### src/rtl/bus_arbiter_n.sv
// N-master, single-slave bus arbiter: registered one-hot grant, fixed or round-robin
// priority, hold until slave ack or master abort, and a timeout watchdog error ack.
module bus_arbiter_n #(
  parameter int NUM_MASTERS = 3,
  parameter int ADDR_W      = 16,
  parameter int DAT_W       = 8,
  parameter int ROUND_ROBIN = 0,
  parameter int TIMEOUT     = 255
) (
  input  logic                          i_clk,
  input  logic                          i_reset,
  input  logic [NUM_MASTERS-1:0]        i_m_cs,
  input  logic [NUM_MASTERS-1:0]        i_m_we,
  input  logic [NUM_MASTERS*ADDR_W-1:0] i_m_addr,
  input  logic [NUM_MASTERS*DAT_W-1:0]  i_m_dat,
  output logic [NUM_MASTERS-1:0]        o_m_grant,
  output logic [NUM_MASTERS-1:0]        o_m_ack,
  output logic [NUM_MASTERS-1:0]        o_m_err,
  output logic [DAT_W-1:0]              o_m_dat,
  output logic [ADDR_W-1:0]             o_s_addr,
  output logic [DAT_W-1:0]              o_s_dat,
  output logic                          o_s_we,
  output logic                          o_s_cs,
  input  logic                          i_s_ack,
  input  logic [DAT_W-1:0]              i_s_dat
);

  localparam int IDX_W = (NUM_MASTERS > 1) ? $clog2(NUM_MASTERS) : 1;
  localparam int CNT_W = (TIMEOUT > 0) ? $clog2(TIMEOUT + 1) : 1;
  localparam logic [IDX_W-1:0] LAST_RST = IDX_W'(NUM_MASTERS - 1);
  localparam logic [CNT_W-1:0] CNT_MAX  = CNT_W'(TIMEOUT);

  typedef enum logic {
    ST_IDLE = 1'b0,
    ST_BUSY = 1'b1
  } state_t;

  state_t                 state_reg, state_next;
  logic [NUM_MASTERS-1:0] grant_reg, grant_next;
  logic [IDX_W-1:0]       gidx_reg, gidx_next;
  logic [IDX_W-1:0]       last_reg, last_next;
  logic [CNT_W-1:0]       cnt_reg, cnt_next;

  logic [ADDR_W-1:0] m_addr [NUM_MASTERS];
  logic [DAT_W-1:0]  m_dat  [NUM_MASTERS];

  logic [IDX_W-1:0] fixed_idx;
  logic [IDX_W-1:0] rr_idx;
  logic [IDX_W-1:0] win_idx;
  logic             any_req;
  logic             busy;
  logic             cur_cs;
  logic             cs_raw;
  logic             ack_raw;
  logic             timeout_hit;
  logic             end_strobe;
  logic             err_strobe;

  genvar gi;

  generate
    for (gi = 0; gi < NUM_MASTERS; gi++) begin : g_unpack
      assign m_addr[gi] = i_m_addr[gi*ADDR_W +: ADDR_W];
      assign m_dat[gi]  = i_m_dat[gi*DAT_W +: DAT_W];
    end
  endgenerate

  // Fixed priority: scan from the top down so the lowest requesting index is kept.
  always_comb begin
    fixed_idx = '0;
    for (int k = NUM_MASTERS - 1; k >= 0; k--) begin
      if (i_m_cs[k[IDX_W-1:0]]) begin
        fixed_idx = k[IDX_W-1:0];
      end
    end
  end

  // Round-robin: offsets are scanned from farthest to nearest so the first set
  // index after last_reg wins; last_reg itself is the lowest-priority candidate.
  always_comb begin
    int cand;
    rr_idx = '0;
    cand   = 0;
    for (int off = NUM_MASTERS; off >= 1; off--) begin
      cand = int'(last_reg) + off;
      if (cand >= NUM_MASTERS) begin
        cand = cand - NUM_MASTERS;
      end
      if (i_m_cs[cand[IDX_W-1:0]]) begin
        rr_idx = cand[IDX_W-1:0];
      end
    end
  end

  assign any_req = |i_m_cs;
  assign win_idx = (ROUND_ROBIN != 0) ? rr_idx : fixed_idx;

  assign busy    = (state_reg == ST_BUSY);
  assign cur_cs  = i_m_cs[gidx_reg];
  assign cs_raw  = busy & cur_cs;
  assign ack_raw = cs_raw & i_s_ack;

  // A real slave ack in the watchdog cycle takes precedence over the error.
  generate
    if (TIMEOUT > 0) begin : g_wdog
      assign timeout_hit = cs_raw & ~i_s_ack & (cnt_reg == CNT_MAX);
    end else begin : g_no_wdog
      assign timeout_hit = 1'b0;
    end
  endgenerate

  // A transfer killed by reset must not report completion.
  assign end_strobe = (ack_raw | timeout_hit) & ~i_reset;
  assign err_strobe = timeout_hit & ~i_reset;

  generate
    for (gi = 0; gi < NUM_MASTERS; gi++) begin : g_strobe
      assign o_m_ack[gi] = grant_reg[gi] & end_strobe;
      assign o_m_err[gi] = grant_reg[gi] & err_strobe;
    end
  endgenerate

  assign o_m_grant = grant_reg;
  assign o_m_dat   = i_s_dat;
  assign o_s_cs    = cs_raw & ~timeout_hit;
  assign o_s_addr  = busy ? m_addr[gidx_reg] : '0;
  assign o_s_dat   = busy ? m_dat[gidx_reg] : '0;
  assign o_s_we    = busy & i_m_we[gidx_reg];

  always_comb begin
    state_next = state_reg;
    grant_next = grant_reg;
    gidx_next  = gidx_reg;
    last_next  = last_reg;
    cnt_next   = cnt_reg;
    case (state_reg)
      ST_IDLE: begin
        if (any_req) begin
          state_next          = ST_BUSY;
          grant_next          = '0;
          grant_next[win_idx] = 1'b1;
          gidx_next           = win_idx;
          cnt_next            = '0;
        end
      end
      ST_BUSY: begin
        // Ack, abort and timeout all release the bus through one IDLE turnaround.
        if (ack_raw || timeout_hit || !cur_cs) begin
          state_next = ST_IDLE;
          grant_next = '0;
          last_next  = gidx_reg;
          cnt_next   = '0;
        end else if (cnt_reg != CNT_MAX) begin
          cnt_next = cnt_reg + 1'b1;
        end
      end
      default: begin
        state_next = ST_IDLE;
        grant_next = '0;
      end
    endcase
  end

  always_ff @(posedge i_clk) begin
    if (i_reset) begin
      state_reg <= ST_IDLE;
      grant_reg <= '0;
      gidx_reg  <= '0;
      last_reg  <= LAST_RST;
      cnt_reg   <= '0;
    end else begin
      state_reg <= state_next;
      grant_reg <= grant_next;
      gidx_reg  <= gidx_next;
      last_reg  <= last_next;
      cnt_reg   <= cnt_next;
    end
  end

endmodule

### config.mk
export PLATFORM = ihp-sg13g2
export DESIGN_NAME = bus_arbiter_n
export DESIGN_NICKNAME = d
export VERILOG_FILES = /design/src/rtl/bus_arbiter_n.sv
export SDC_FILE = /design/constraint.sdc
export NUM_CORES = 1
export LEC_CHECK = 0
export BUFFER_PORTS_ARGS = -buffer_cell sg13g2_buf_4
export CORE_MARGIN = 30
export CORE_UTILIZATION = 39
export DETAILED_ROUTE_END_ITERATION = 12
export MAX_ROUTING_LAYER = Metal4
export PLACE_DENSITY_LB_ADDON = 0.05
export RECOVER_POWER = 100
export SYNTH_ARGS = -nofsm -noshare
export SYNTH_HDL_FRONTEND = slang
export SYNTH_SLANG_ARGS = --single-unit
### constraint.sdc
create_clock -name i_clk -period 0.9 [get_ports i_clk]
set_input_delay 0.18 -clock i_clk [delete_from_list [all_inputs] [get_ports i_clk]]
set_output_delay 0.18 -clock i_clk [all_outputs]
set_load 0.005 [all_outputs]
==> flow_summary.json, run 1 <==
{
  "status": "complete, but fails checks",
  "failed_checks": "negative setup slack",
  "synth.most_common_cell": "nor2_1",
  "cts_sinks": 14,
  "fillers": 293,
  "routed_via_density": 5.32,
  "dp_cells": 353,
  "yosysWarnings": 1,
  "io_buffers": 115,
  "drt_iter0_drc": 109,
  "drive_above_1_share_pct": 44.7,
  "hold_viol_final": 0,
  "crit_start": "gidx_reg[1]",
  "antenna_found_initial": 0,
  "yosysTopAreaCell": "dfrbpq_1",
  "initial_core_util_pct": 41.0,
  "synth_top_area_share_pct": 25.6,
  "relSlewSlack_pct": 92.6,
  "r2r-start": "gidx_reg[1]",
  "path_clk_slew_ps": 50,
  "taps": 0,
  "crit_path_end_kind": "output port",
  "top_usage_layer": "Metal2",
  "final_antenna_net_count": 0,
  "holdWs_ps": 276,
  "ys.flop_type": "dfrbpq_1",
  "use_metal2_pct": 14.8,
  "ctsHoldBuffers": 0,
  "vias": 1951,
  "h-tree-depth": 1,
  "syn_avg_cell_area_um2": 13.5,
  "routedWlPerCell_um": 30.4,
  "required_ps": 720,
  "worstPathArrival_ps": 1070,
  "peakVddDrop_mv": 3.98,
  "drv_fanout": 0,
  "largest_reg_flops": 8,
  "maxSlewViolCount": 0,
  "synth_common_cells": "nor2_1, a22oi_1, mux2_1, buf_1, dfrbpq_1",
  "pwr_density_cell_mw_per_mm2": 379,
  "die_h_um": 143,
  "fin_skew_ps": 2.22,
  "syn_inst": 199,
  "cts_made_buffers": 3,
  "grt.total_usage_pct": 9.67,
  "clk_latency_ps": 180,
  "final-seq-area_um2": 695,
  "post-route-period-util_pct": 139,
  "worst_pin_slew_ps": 185,
  "fmax_ghz": 0.798,
  "yosysSeqAreaShare_pct": 25.6,
  "synth-seq-cells": 14,
  "multi_input_area_mm2": 0.00174,
  "ys_types": 28,
  "final_cells": 367,
  "hold-path-endpoint": "gidx_reg[1]",
  "timing.final.crit_period_ps": 1250,
  "rsz0062_at_grt": "true",
  "drt_drc_violations_left": 0,
  "nNetsFinal": 457,
  "die_area_mm2": 0.0204,
  "coreArea_mm2": 0.00655,
  "r2r_slack_ps": -170,
  "critPathMaxFanout": 6,
  "fin_ws_ps": -353,
  "critPathKind": "reg2out",
  "min_path_type": "in2reg",
  "max_cap_viol_count": 0,
  "area_growth_pct": 87.4,
  "power.leakage_nw": 148,
  "min-delay-start": "i_reset",
  "gr-usage-metal4_pct": 0,
  "cts_tree": "built",
  "drt-total-wl_um": 11200,
  "grt_overflow": 0,
  "synth_area_mm2": 0.00269,
  "reg2reg_depth": 6,
  "setup_viol": 44,
  "dp_hpwl_um": 9820,
  "rr_endpoint": "cnt_reg[7]",
  "hold_depth": 3,
  "core.rowCount": 21,
  "place.gp.congestion": 0.809,
  "dr.pass1.iters": 4,
  "grt_max_degree": 9,
  "worst_setup_path_start_kind": "flop",
  "ys_top_cells_by_area": "dfrbpq_1, mux2_1, a22oi_1",
  "grt_pass1_wl_um": 15200,
  "grt_pass1_vias": 1991,
  "use_metal3_pct": 13.2,
  "clk_root_buffer_cell": "buf_4",
  "io_pins": 132,
  "die_w_um": 143,
  "n_antenna_cell": 0,
  "clockBufferDepth": 2
}
-- per-layer routing --
metal | routed length (um) | part of all wire [%] | vias to the layer above
Metal5 | 0 | 0 | -
Metal4 | 127 | 1.1 | 0
Metal3 | 6200 | 56 | 28
Metal2 | 4830 | 43 | 887
Metal1 | - | - | 1036
-- through the flow --
| stage | setup slack, ps | TNS [ps] | power (mW) | util (%) | area, um2 |
|---|---|---|---|---|---|
| after global placement | -146 | -4060 | 1.56 | 71.7 | 4700 |
| final | -353 | -11470 | 1.91 | 76.8 | 5030 |
| after detailed placement | -151 | -4420 | 1.57 | 71.7 | 4700 |
| after floorplan | -54.9 | -165 | 1.16 | - | 2790 |
| after CTS | -359 | -11510 | 1.87 | 74.8 | 4900 |
| after global routing | -424 | -14150 | 1.98 | 76.8 | 5030 |
-- worst max-delay path by stage --
stage | depth (start not counted) | slack, ps | endpoint
after floorplan | 6 | -50 | o_m_ack[0]
after global placement | 7 | -150 | cnt_reg[4]
after detailed placement | 6 | -150 | o_m_ack[1]
after CTS | 5 | -360 | o_m_ack[1]
after global routing | 5 | -420 | o_m_ack[1]
final | 5 | -350 | o_m_ack[1]
-- critical path, cell delays in order, from the launching register on --
cell	delay, ps
dfrbpq_2	210
mux2_1	150
a22oi_1	110
nor4_2	180
and2_1	140
buf_4	100
-- placed cells by master, fill, tap and decap left out, drive strengths merged, types with 3 or more instances in the layout --
cell type / instances
a21oi: 10
o21ai: 6
buf: 176
and4: 4
inv: 9
nand4: 4
nand2: 4
a22oi: 29
nor2: 32
and2: 9
mux2: 27
dlygate4sd1: 3
xor2: 4
nor3: 4
tiehi: 14
dfrbpq: 14
nor2b: 4
nand3: 6
-- kinds of logic after synthesis --
family | synth area share, %
AOI/OAI and AO/OA | 17.1
xor gates and xnor gates | 2.70
buffers and inverters | 11.2
DFF | 25.6
muxes | 18.3
other | 0.270
and+or+nand+nor | 24.8
-- power breakdown --
part	total, mW	internal [mW]	switching, mW
logic	0.759	0.483	0.276
clock network	0.272	0.136	0.136
registers	0.875	0.863	0.0116
-- timing repair --
item | CTS | global route
hold endpoints to repair | 0 | 0
endpoints found under the setup margin | 44 | 44
resized for setup | 15 | 17
pin swaps | 9 | 23
setup buffers | 9 | 4
-- layout make-up --
type | count | share of cell area (%)
Tie cell | 14 | 2.02
Sequential cell | 14 | 13.8
Timing Repair Buffer | 175 | 47.5
Inverter | 9 | 1.01
Multi-Input combinational cell | 151 | 34.6
Clock buffer | 4 | 1.01
Note: power is estimated with default switching activity, not from simulation.
==> run 2: changes to the inputs <==
- CORE_UTILIZATION: 39 -> 43
- clock period: 0.9 -> 1.4 ns (I/O delays scaled with it)
==> run 2 against run 1 <==
The run now ends clean. Power is 40% lower. Count of clock-buffer cells in the layout is 1 lower. Wire length down 3.5%. Clock skew rose by 1.6 ps. Critical path type unchanged.
==> flow_summary.json, run 2 (same netlist as run 1, synthesis figures left out) <==
{
  "status": "finished, final reports clean",
  "power_mw": 1.15,
  "clockBufferDepth": 2,
  "area_growth_pct": 69.1,
  "p_seq_share_pct": 49.1,
  "worst_pin_slew_ps": 175,
  "worstPathArrival_ps": 1070,
  "cpMostUsedCell": "buf_4",
  "placed_cell_area_mm2": 0.00438,
  "die_h_um": 139,
  "cts_sinks": 14,
  "crit_path_end_kind": "output port",
  "final_antenna_net_count": 0,
  "n_antenna_cell": 0,
  "antenna_found_initial": 0,
  "crit_cells": 6,
  "drt-total-wl_um": 10800,
  "taps": 0,
  "drive_above_1_share_pct": 41.4,
  "clk_latency_ps": 180,
  "comb_power_share_pct": 36.9,
  "rsz0062_at_grt": "true",
  "hold_viol_final": 0,
  "dr.pass1.iters": 4,
  "critPathKind": "reg2out",
  "cts_made_buffers": 3,
  "drt_iter0_drc": 130,
  "path_clk_slew_ps": 50,
  "h-tree-depth": 1,
  "clk_root_buffer_cell": "buf_4",
  "coreArea_mm2": 0.00595,
  "place.gp.congestion": 0.811,
  "post-route-period-util_pct": 96.7,
  "io_buffers": 115,
  "die_area_mm2": 0.0193,
  "slowest_stage": "dfrbpq_2",
  "largest_reg_flops": 8,
  "io_pins": 132,
  "mostFrequentLayoutCells": "buf_4, nor2_1, a22oi_1",
  "layout_commonest_cell": "buf_4",
  "min_path_type": "in2reg",
  "p_sw_share_pct": 21.7,
  "peakVddDrop_mv": 3.89,
  "fin_util_pct": 76.3,
  "drv_fanout": 0,
  "fin_skew_ps": 3.80,
  "max_stage_delay_ps": 230,
  "dp_hpwl_um": 9470,
  "max_cap_viol_count": 0,
  "fmax_ghz": 0.738,
  "critPathTopFamily": "buffers and inverters",
  "vias": 1847,
  "nNetsFinal": 429,
  "p_sw_mw": 0.249,
  "intPower_mw": 0.896,
  "hold_depth": 2,
  "drt_drc_violations_left": 0,
  "grt_pass1_vias": 1898,
  "die_w_um": 139,
  "critPathMaxFanout": 8,
  "finalInstanceArea_mm2": 0.00454,
  "required_ps": 1120,
  "relSlewSlack_pct": 93.0,
  "cts_tree": "built",
  "core.rowCount": 20,
  "reg2reg_depth": 6,
  "grt_pass1_wl_um": 15200,
  "timing.final.crit_period_ps": 1350,
  "ctsHoldBuffers": 0,
  "clkPwrFrac_pct": 14.0,
  "grt_max_degree": 9,
  "timing.critical_path.buf_inv": 3,
  "routed_via_density": 5.46,
  "grt.total_usage_pct": 10.0,
  "crit_path_cell_trace": "buf_4, buf_4, mux2_1, a22oi_1, nor2_1, buf_4",
  "worst_setup_path_start_kind": "flop",
  "maxSlewViolCount": 0,
  "initial_core_util_pct": 45.1,
  "grt_overflow": 0,
  "power.leakage_nw": 127,
  "pwr_density_cell_mw_per_mm2": 252,
  "routedWlPerCell_um": 31.9,
  "setup_viol": 0
}
[run 2: cell types whose count changed in the layout (fill, tap and decap cells not counted), moves of 2 or more]
| cell | previous run | this run |
|---|---|---|
| buf_1 | 32 | 20 |
| buf_8 | 10 | 1 |
| a21oi_1 | 4 | 9 |
| a21oi_2 | 6 | 1 |
| buf_2 | 14 | 9 |
| dlygate4sd1_1 | 3 | 0 |
| dlygate4sd2_1 | 0 | 3 |
| buf_16 | 2 | 0 |
| nor2_1 | 30 | 32 |
| nor2_2 | 2 | 0 |
[run 2: per-layer routing]
| layer | global-route usage (%) | routed length [um] |
|---|---|---|
| Metal5 | - | 0 |
| Metal2 | 14.3 | 4340 |
| Metal4 | 0.139 | 213 |
| Metal3 | 14.3 | 6220 |
[run 2: final cells by class]
type                            instances  area (um2)
Timing Repair Buffer                  147        1950
Multi-Input combinational cell        151        1700
Fill cell                             288        1410
Sequential cell                        14         697
Tie cell                               14         102
Inverter                                9        50.8
Clock buffer                            3        43.5
[run 2: final timing paths]
kind	start	endpoint	slack (ps)
max reg2reg	gidx_reg[1]	cnt_reg[7]	290
max	gidx_reg[1]	o_s_addr[6]	50
min	i_reset	gidx_reg[0]	260
min reg2reg	cnt_reg[7]	cnt_reg[7]	300
[run 2: power groups by stage]
| stage | clock (mW) | sequential [mW] | combinational, mW |
|---|---|---|---|
| 2_1_floorplan | 0 | 0.567 | 0.176 |
| 3_3_place_gp | 0 | 0.568 | 0.397 |
| 3_5_place_dp | 0 | 0.568 | 0.404 |
| 4_1_cts | 0.165 | 0.561 | 0.412 |
| 5_1_grt | 0.176 | 0.562 | 0.454 |
| 6_report | 0.160 | 0.562 | 0.423 |
[run 2: timing repair]
action | CTS | global route
pin swaps | 2 | 7
resized for setup | 5 | 14
endpoints found under the hold margin | 0 | 0
setup endpoints to repair | 28 | 30
setup buffers | 2 | 6
[run 2: per-stage QoR]
step                worst slack (ps)  TNS, ps  instances  hold WS (ps)
floorplan                        335        0        212           271
global placement                 111        0        327           284
detailed placement              99.7        0        327           289
CTS                             13.1        0        332           258
global route                   -21.7     -210        338           254
finish                          45.8        0        338           263
